<file path="config.mk">
export PLATFORM = asap7
export DESIGN_NAME = demux_1_to_4_stream
export DESIGN_NICKNAME = d
export VERILOG_FILES = /design/src/rtl/demux_pkg.sv /design/src/rtl/demux_slot.sv /design/src/rtl/demux_1_to_4_stream.sv
export SDC_FILE = /design/constraint.sdc
export NUM_CORES = 1
export LEC_CHECK = 0
export CAP_MARGIN = 20
export CELL_PAD_IN_SITES_DETAIL_PLACEMENT = 0
export CELL_PAD_IN_SITES_GLOBAL_PLACEMENT = 1
export CORE_MARGIN = 1.2
export CORE_UTILIZATION = 41
export CORNER = BC
export CTS_CLUSTER_SIZE = 40
export DETAILED_ROUTE_END_ITERATION = 12
export DONT_BUFFER_PORTS = 1
export PLACE_DENSITY_LB_ADDON = 0.1
export SLEW_MARGIN = 5
export SYNTH_ARGS = -nofsm -noshare
export SYNTH_HDL_FRONTEND = slang
export SYNTH_HIERARCHICAL = 1
export SYNTH_MINIMUM_KEEP_SIZE = 0
export SYNTH_SLANG_ARGS = --single-unit
</file>
<file path="constraint.sdc">
# times in ps, capacitances in fF
create_clock -name clk -period 170 [get_ports clk]
set_input_delay 42.5 -clock clk [delete_from_list [all_inputs] [get_ports clk]]
set_output_delay 42.5 -clock clk [all_outputs]
set_load 0.5 [all_outputs]
</file>
<file path="src/rtl/demux_pkg.sv">
// Shared constants for the 1-to-4 stream demultiplexer.
// Latency: n/a (package only).
// Backpressure: n/a (package only).
package demux_pkg;

  localparam int NUM_CH  = 4;
  localparam int DEMUX_W = 2;

  // Channel index encodings of the {s1,s0} select.
  localparam logic [1:0] CH0 = 2'b00;
  localparam logic [1:0] CH1 = 2'b01;
  localparam logic [1:0] CH2 = 2'b10;
  localparam logic [1:0] CH3 = 2'b11;

endpackage

</file>
<file path="src/rtl/demux_slot.sv">
// One-entry valid/ready holding register for a single output channel.
// Latency: 1 cycle from fill to out_valid.
// Backpressure: can_fill = !out_valid | out_ready, so a drain and a refill may share an edge.
module demux_slot #(
  parameter int WIDTH = demux_pkg::DEMUX_W
) (
  input  logic             clk,
  input  logic             rst,
  input  logic             fill,
  input  logic [WIDTH-1:0] fill_data,
  output logic [WIDTH-1:0] out_data,
  output logic             out_valid,
  input  logic             out_ready,
  output logic             can_fill
);

  // Slot has room when empty or when its current word leaves this cycle.
  always_comb begin
    can_fill = !out_valid || out_ready;
  end

  // Fill wins over drain so back-to-back words keep the slot full.
  always_ff @(posedge clk) begin
    if (rst) begin
      out_valid <= 1'b0;
      out_data  <= '0;
    end else if (fill) begin
      out_valid <= 1'b1;
      out_data  <= fill_data;
    end else if (out_ready) begin
      out_valid <= 1'b0;
    end
  end

endmodule

</file>
<file path="src/rtl/demux_1_to_4_stream.sv">
// Registered 1-to-4 stream demux: routes each accepted word to the slot chosen by {s1,s0}.
// Latency: 1 cycle from accept to outN_valid; 1 word/cycle per channel.
// Backpressure: in_ready follows the selected slot only; optional DEMUX_BCAST_EN adds bcast (needs all slots free).
module demux_1_to_4_stream
  import demux_pkg::*;
#(
  parameter int WIDTH = DEMUX_W
) (
  input  logic             clk,
  input  logic             rst,
  input  logic [WIDTH-1:0] in_data,
  input  logic             s1,
  input  logic             s0,
  input  logic             in_valid,
  output logic             in_ready,
`ifdef DEMUX_BCAST_EN
  input  logic             bcast,
`endif
  output logic [WIDTH-1:0] out0_data,
  output logic [WIDTH-1:0] out1_data,
  output logic [WIDTH-1:0] out2_data,
  output logic [WIDTH-1:0] out3_data,
  output logic             out0_valid,
  output logic             out1_valid,
  output logic             out2_valid,
  output logic             out3_valid,
  input  logic             out0_ready,
  input  logic             out1_ready,
  input  logic             out2_ready,
  input  logic             out3_ready
);

  logic [1:0]        ch;
  logic [NUM_CH-1:0] can_fill;
  logic [NUM_CH-1:0] fill;
  logic [NUM_CH-1:0] ready_vec;
  logic [NUM_CH-1:0] valid_vec;
  logic [WIDTH-1:0]  data_vec [NUM_CH];
  logic              fire;
  logic              bcast_on;

  assign ch        = {s1, s0};
  assign ready_vec = {out3_ready, out2_ready, out1_ready, out0_ready};

`ifdef DEMUX_BCAST_EN
  assign bcast_on = bcast;
`else
  assign bcast_on = 1'b0;
`endif

  // Readiness and per-slot fill strobes; a broadcast lands in every slot or none.
  always_comb begin
    fill = '0;
    if (bcast_on) begin
      in_ready = &can_fill;
    end else begin
      in_ready = can_fill[ch];
    end
    fire = in_valid && in_ready;
    if (fire) begin
      if (bcast_on) begin
        fill = '1;
      end else begin
        fill[ch] = 1'b1;
      end
    end
  end

  for (genvar i = 0; i < NUM_CH; i++) begin : g_slot
    demux_slot #(.WIDTH(WIDTH)) u_slot (
      .clk       (clk),
      .rst       (rst),
      .fill      (fill[i]),
      .fill_data (in_data),
      .out_data  (data_vec[i]),
      .out_valid (valid_vec[i]),
      .out_ready (ready_vec[i]),
      .can_fill  (can_fill[i])
    );
  end

  assign out0_data  = data_vec[CH0];
  assign out1_data  = data_vec[CH1];
  assign out2_data  = data_vec[CH2];
  assign out3_data  = data_vec[CH3];
  assign out0_valid = valid_vec[CH0];
  assign out1_valid = valid_vec[CH1];
  assign out2_valid = valid_vec[CH2];
  assign out3_valid = valid_vec[CH3];

endmodule

</file>
== Yosys cells after proc, flatten, opt, wreduce, memory -nomap -nowiden ==
Cells that the tools add are included.
Widths: inputs -> output; s select.

* Register bits after elaboration: 12
* Bits in latches: 0
* Memory bits (writable): 0
* ROM bits: 0
* Input port bits: 11
* Output and inout port bits: 13
* Logic and storage cells: 37
* Memories kept: 0

* $add $sub $neg: 0
* Multipliers: 0
* Divide/modulo/power cells: 0
* $lt $le $gt $ge: 2
* Equality and inequality tests: 0
* Shift operators: 0
* Muxes and demuxes: 13
* Bitwise operators: 0
* Reduce and logical (&&, ||, !) cells: 14

{| class="wikitable"
|+ Operators by type and width
! operator !! count
|-
| $mux 1 || 10
|-
| $reduce_bool 2->1 || 4
|-
| $logic_not 1->1 || 4
|-
| $logic_or 1x1->1 || 4
|-
| $mux 4 || 1
|-
| $lt 2x3->1 const B || 1
|-
| $bmux 1 s2 || 1
|-
| $demux 1 s2 || 1
|-
| $ge 2x1->1 const B || 1
|-
| $logic_and 1x1->1 || 2
|}

== Depth between registers and ports, before layout ==
Gate-level depths: netlist (run 1).

* Word-level depth: 7
* Gate-level depth with buffers: 4
* Mapped depth without buffers: 4

== Modules after synthesis ==
The synthesis (run 1) kept the hierarchy.

{| class="wikitable"
|+ Modules (own cells, without submodules)
! module !! instances !! cells each !! area an instance (um^2) !! sequential area each (um^2)
|-
| demux_slot || 4 || 15 || 1.925 || 0.875
|-
| demux_1_to_4_stream || 1 || 13 || 1.181 || 0.000
|}

== Worst setup path before layout (run 1) ==
No wires, ideal clock.

* Path kind: input to output
* Start point: input port out3_ready
* End point: output port in_ready
* Arrival: 95.5 ps
* Data required time: 127.5 ps
* Setup slack: 32.0 ps
* Stages: 4
* Path buffers: 0
* Path through: OR2x6 > NAND2x1 > OA211x2 > NOR2x2

* Longest elaborated chain between the ends: 3

{| class="wikitable"
|+ RTL lines
! item !! line !! source
|-
| from (decl) || demux_1_to_4_stream.sv:30 || <nowiki>input logic out3_ready</nowiki>
|-
| $logic_or 1x1->1 || demux_slot.sv:19 || <nowiki>can_fill = !out_valid || out_ready;</nowiki>
|-
| $bmux 1 s2 || demux_1_to_4_stream.sv:57 || <nowiki>in_ready = can_fill[ch];</nowiki>
|-
| $mux 1 (not written as such) || demux_1_to_4_stream.sv:57 ||
|-
| to (decl) || demux_1_to_4_stream.sv:15 || <nowiki>output logic in_ready,</nowiki>
|}

No other way between the ends. The select of a mux whose other input is x is not followed.

== Worst setup path in the final report (run 1) ==
* Start point: register g_slot[3].u_slot.out_valid
* End point: output port in_ready

* Longest elaborated chain between the ends: 4

{| class="wikitable"
|+ RTL lines
! item !! line !! source
|-
| from (decl) || demux_slot.sv:12 || <nowiki>output logic out_valid,</nowiki>
|-
| from (signal assigned) || demux_slot.sv:25 || <nowiki>out_valid <= 1'b0;</nowiki>
|-
| from (signal assigned) || demux_slot.sv:28 || <nowiki>out_valid <= 1'b1;</nowiki>
|-
| from (signal assigned) || demux_slot.sv:31 || <nowiki>out_valid <= 1'b0;</nowiki>
|-
| $logic_not 1->1 || demux_slot.sv:19 ||
|-
| $logic_or 1x1->1 || demux_slot.sv:19 ||
|-
| net can_fill[3] || demux_1_to_4_stream.sv:34 || <nowiki>logic [NUM_CH-1:0] can_fill;</nowiki>
|-
| $bmux 1 s2 || demux_1_to_4_stream.sv:57 ||
|-
| $mux 1 (not written as such) || demux_1_to_4_stream.sv:57 ||
|}

The timed path passes the listed nets, and every way through them passes these cells. The select of a mux whose other input is x is not followed.

==> impl_metrics.ini, run 1 <==
[yosys]
synth_area_leader_cell = DFFHQNx1
synthTopCellsByArea = DFFHQNx1 (39%), AOI21x1 (16%), NAND2x1 (9.9%), INVx1 (9.4%), OR2x2 (7.9%)
synth_fp_nets = 84
synth.avg_cell_area_um2 = 0.122
ys_ff_latch = 12
yosysTopAreaCellShare = 0.394
yosys_warnings = 36
syn_area_um2 = 8.88
ys_types = 11
yosysSeqAreaShare = 0.394
synthCells = 73

[timing]
rsz0062_at_grt = true
period_needed_ps = 173
hold_violations = 0
skew_ps = 0.305
fmax_mhz = 5800
fin_tns_setup_ps = -2.55
setup_viol = 1
slew_violations = 0
setup_slack_ps = -2.55
tightest_slew_ps = 33.6
timing.final.crit_share = 1.02
relSlewSlack = 0.895

[setup_path]
cp-end-kind = primary output
cpPeakStageDelay_ps = 42
critical-path-slowest-cell = DFFHQNx1
cp.required_ps = 128
cp_top_family = flip-flops
timing.rr.end = g_slot[2].u_slot/out_data[1]
worstSetupStartpointType = flip-flop
r2r_cells = 5
crit_type = reg2out
r2r_slack_ps = 38
cp_max_fo = 2
path_cells = OR2x6, NAND2x1, OA211x2, NOR2x2
cp.arrival_ps = 130
cp_num_cells = 4
crit_path_end = in_ready
crit_path_start = g_slot[3].u_slot/out_valid
critPathBufInv = 0
worstReg2RegStart = g_slot[2].u_slot/out_valid

[cells_and_area]
fin_nets = 91
mostFrequentLayoutCell = INVx1
final-seq-area_um2 = 3.50
final_util = 0.515
final_cell_mix = INVx1 (19), AOI21x1 (12), DFFHQNx1 (12)
area.growth.synth_to_final_pct = 14.9
finalInstanceArea_um2 = 10.2
multiInputGateArea_um2 = 4.49
n_antenna_cell = 0
drive_above_1_share = 0.295
final.fill_count = 122

[clocking]
cts_max_level = 1
path_clk_slew_ps = 16
cts-root-buf = BUFx2
cts_buffers = 3
clk_path_buf_depth = 2
clock-sinks = 12
clk_latency_ps = 29
cts_hold_buf = 0
tritoncts = done
cts_resized = 0

[die]
core_um2 = 19.8
pin_count = 24
start_util = 0.448
die_height_um = 7.05
row_count = 16
die_area_um2 = 49.7
die_w_um = 7.05

[routing]
first_iter_violations = 3
routed_wl_um = 141
dr.pass1.iters = 2
drcViolationCount = 0
vias = 549
wire_per_inst_um = 1.28
via_per_inst = 4.99
ant_nets = 0

[pwr]
p_sw_frac = 0.239
ir_worst_vdd_uv = 4370
p_switching_uw = 45.8
comb_power_share = 0.107
power_density_mw_per_mm2 = 18800
p_leak_uw = 0.00682
power.internal_uw = 146
seqPwrFrac = 0.592
clock_power_share = 0.301

[global_routing]
grt_pass1_wl_um = 232
grtUsagem3 = 0.0568
grt_pass1_vias = 546
grtUsageTotal = 0.0383
busiest_layer = M2
grt_max_degree = 13
overflow = 0
gr-usage-m2 = 0.0796
gr-usage-m4 = 0.0258

[place]
place_ws_ps = 30.5
placed_area_um2 = 9.81
place_congestion = 0.453
dp_hpwl_um = 114
place.port_buffers = 0

[hold_path]
min-delay-start = rst
hold_path.class = in2reg

[outcome]
status = complete, but fails checks
violations = negative setup slack

[run]
cap_violations = 0
-- cell usage after synthesis (all sizes together) --
library cell	count
NAND2	10
INV	20
AND4	4
AOI21	12
OA211	2
NOR2	1
DFFHQN	12
OR2	12
-- cell type report --
class / count / area share
multi-input cells: 41 / 0.440
flip-flops and latches: 12 / 0.343
well taps: 32 / 0.0914
inverters: 20 / 0.0871
clock buffers: 3 / 0.0214
repair buffers: 2 / 0.0171
-- through the flow --
| stage | power (uW) | cells | hold slack [ps] |
|---|---|---|---|
| after floorplan | 136 | 73 | 37.2 |
| after global placement | 137 | 105 | 38.3 |
| after detailed placement | 137 | 105 | 38.4 |
| after CTS | 192 | 109 | 5.29 |
| after global routing | 197 | 110 | 3.81 |
| final | 192 | 110 | 5.13 |
-- flip-flops by register name, indices dropped and copies added, names as in the netlist --
signal                   count
g_slot.u_slot/out_valid      4
g_slot.u_slot/out_data       8
-- metal layers --
| layer | up-vias | share of wire | wire length [um] |
|---|---|---|---|
| M4 | 15 | 0.099 | 14 |
| M6 | 0 | 0 | 0 |
| M2 | 269 | 0.44 | 62 |
| M5 | 0 | 0.092 | 13 |
| M7 | - | 0 | 0 |
| M3 | 32 | 0.36 | 51 |
| M1 | 233 | - | - |
-- worst min path at each step --
stage | to | depth (start not counted)
after CTS | g_slot[0].u_slot/out_valid | 1
after global placement | g_slot[0].u_slot/out_valid | 1
final | g_slot[0].u_slot/out_data[0] | 1
after global routing | g_slot[0].u_slot/out_data[0] | 1
after detailed placement | g_slot[0].u_slot/out_valid | 1
after floorplan | g_slot[0].u_slot/out_data[0] | 1
-- kinds of logic (layout without fill, tap and decap cells) --
family | Yosys count | after routing | share of synthesized area
buffers and inverters | 20 | 25 | 0.100
AOI/OAI and AO/OA | 14 | 14 | 0.184
DFF | 12 | 12 | 0.394
and+or+nand+nor | 27 | 27 | 0.322
-- power groups by stage --
stage | clock, uW | sequential [uW] | combinational, uW
after floorplan | 0 | 117 | 18.8
after global placement | 0 | 117 | 20.1
after detailed placement | 0 | 117 | 20.1
after CTS | 58.1 | 114 | 20.5
after global routing | 61.5 | 114 | 22.0
final | 57.8 | 114 | 20.5
-- timing repair --
item	in CTS	in global routing
endpoints found under the setup margin	1	1
pin swaps	1	2
setup buffers	1	1
Note: power is estimated with default switching activity, not from simulation.
==> inputs of run 2 (changes only) <==
Settings changed: CORE_UTILIZATION 41 to 40.
==> impl_metrics.ini, run 2 (same netlist as run 1, synthesis figures left out) <==
[setup_path]
cpPeakStageDelay_ps = 41
path_cells = OR2x6, NAND2x1, OA211x2, NOR2x2
cp_max_fo = 2
crit_type = reg2out
critical-path-slowest-cell = DFFHQNx1
cp.required_ps = 128
cp-end-kind = primary output
worstSetupStartpointType = flip-flop
cp.arrival_ps = 130

[pwr]
ir_worst_vdd_uv = 5390
power_density_mw_per_mm2 = 18700
p_leak_uw = 0.00682
total_power_uw = 191

[cells_and_area]
mostFrequentLayoutCell = INVx1
final.fill_count = 127
final_util = 0.509
top_register = g_slot.u_slot/out_data
final_cell_mix = INVx1 (19), AOI21x1 (12), DFFHQNx1 (12)
drive_above_1_share = 0.295
n_antenna_cell = 0
largest_reg_flops = 8
fin_nets = 91
final-seq-area_um2 = 3.50
area.growth.synth_to_final_pct = 14.9
multiInputGateArea_um2 = 4.49
largestRegisters = g_slot.u_slot/out_data: 8 flops, g_slot.u_slot/out_valid: 4 flops

[clocking]
cts_hold_buf = 0
tritoncts = done
clk_path_buf_depth = 2
clk_latency_ps = 29
cts_buffers = 3
cts-root-buf = BUFx2
path_clk_slew_ps = 15
clock-sinks = 12
cts_max_level = 1

[routing]
dr.pass1.iters = 2
drcViolationCount = 0
dr_wl_m4_um = 15
wl_m2_um = 59
wire_per_inst_um = 1.27
ant_nets = 0
first_iter_violations = 3
routed_wl_um = 140
wl_m3_um = 52
vias = 542
via_per_inst = 4.93

[timing]
relSlewSlack = 0.892
rsz0062_at_grt = true
period_needed_ps = 172
timing.final.crit_share = 1.01
skew_ps = 0.215
setup_viol = 1
setup_slack_ps = -2.01
slew_violations = 0
fmax_mhz = 5810
tightest_slew_ps = 34.6
hold_violations = 0

[die]
die_area_um2 = 50.6
row_count = 16
die_w_um = 7.11
pin_count = 24
start_util = 0.443
die_height_um = 7.11
core_um2 = 20.1

[run]
cap_violations = 0

[place]
dp_hpwl_um = 115
place.port_buffers = 0
place_congestion = 0.452

[global_routing]
grt_max_degree = 13
grtUsageTotal = 0.0365
grt_pass1_vias = 539
overflow = 0
grt_pass1_wl_um = 224

[outcome]
violations = negative setup slack
status = complete, but fails checks

[hold_path]
hold_path.class = in2reg
[run 2: cell counts in the layout (fill, tap and decap cells not counted)]
No cell type changed its count.
[run 2: power by group]
part / internal (uW) / switching, uW
logic: 10.8 / 9.77
clock network: 23.9 / 32.5
registers: 111 / 2.18
total: 146 / 44.5
[run 2: worst paths after layout]
check / from / endpoint / slack (ps) / cells after the start
min: rst / g_slot[0].u_slot/out_valid / 6 / 1
max: g_slot[2].u_slot/out_valid / in_ready / -2 / 4
max reg2reg: g_slot[3].u_slot/out_valid / g_slot[3].u_slot/out_data[1] / 38 / 5
min reg2reg: g_slot[0].u_slot/out_data[1] / g_slot[0].u_slot/out_data[1] / 46 / 2
[run 2: worst max-delay path, delay by kind of cell, from the launching register on]
kind            cells  cell delay, ps
simple gates        3              31
flops               1              41
compound gates      1              28
[run 2: repair_timing]
item | 4_1_cts | 5_1_grt
setup buffers | 2 | 0
endpoints found under the setup margin | 1 | 1
resized for setup | 0 | 0
pin swaps | 2 | 1
endpoints found under the hold margin | 0 | 0
[run 2: stage by stage]
stage / setup WS [ps] / area (um^2) / hold slack, ps / TNS (ps) / std cells
after floorplan: 32.0 / 8.88 / 37.2 / 0 / 73
after global placement: 30.8 / 9.81 / 38.3 / 0 / 105
after detailed placement: 29.8 / 9.81 / 38.3 / 0 / 105
after CTS: -3.13 / 10.2 / 5.10 / -3.13 / 110
after global routing: -7.08 / 10.2 / 3.92 / -7.08 / 110
final: -2.01 / 10.2 / 5.81 / -2.01 / 110
[run 2: area by class of cell]
cell class | instances | area share
timing repair buffer | 2 | 0.0171
tap | 32 | 0.0914
inverter | 20 | 0.0871
multi-input combinational | 41 | 0.440
sequential | 12 | 0.343
clock buffer | 3 | 0.0214
[run 2: per-layer routing]
| layer | vias to the layer above | track usage | share of wire |
|---|---|---|---|
| M1 | 233 | - | - |
| M2 | 270 | 0.0774 | 0.42 |
| M3 | 26 | 0.0554 | 0.37 |
| M4 | 13 | 0.0233 | 0.11 |
| M5 | 0 | 0.0265 | 0.086 |
| M6 | 0 | 0 | 0 |
| M7 | - | 0 | 0 |
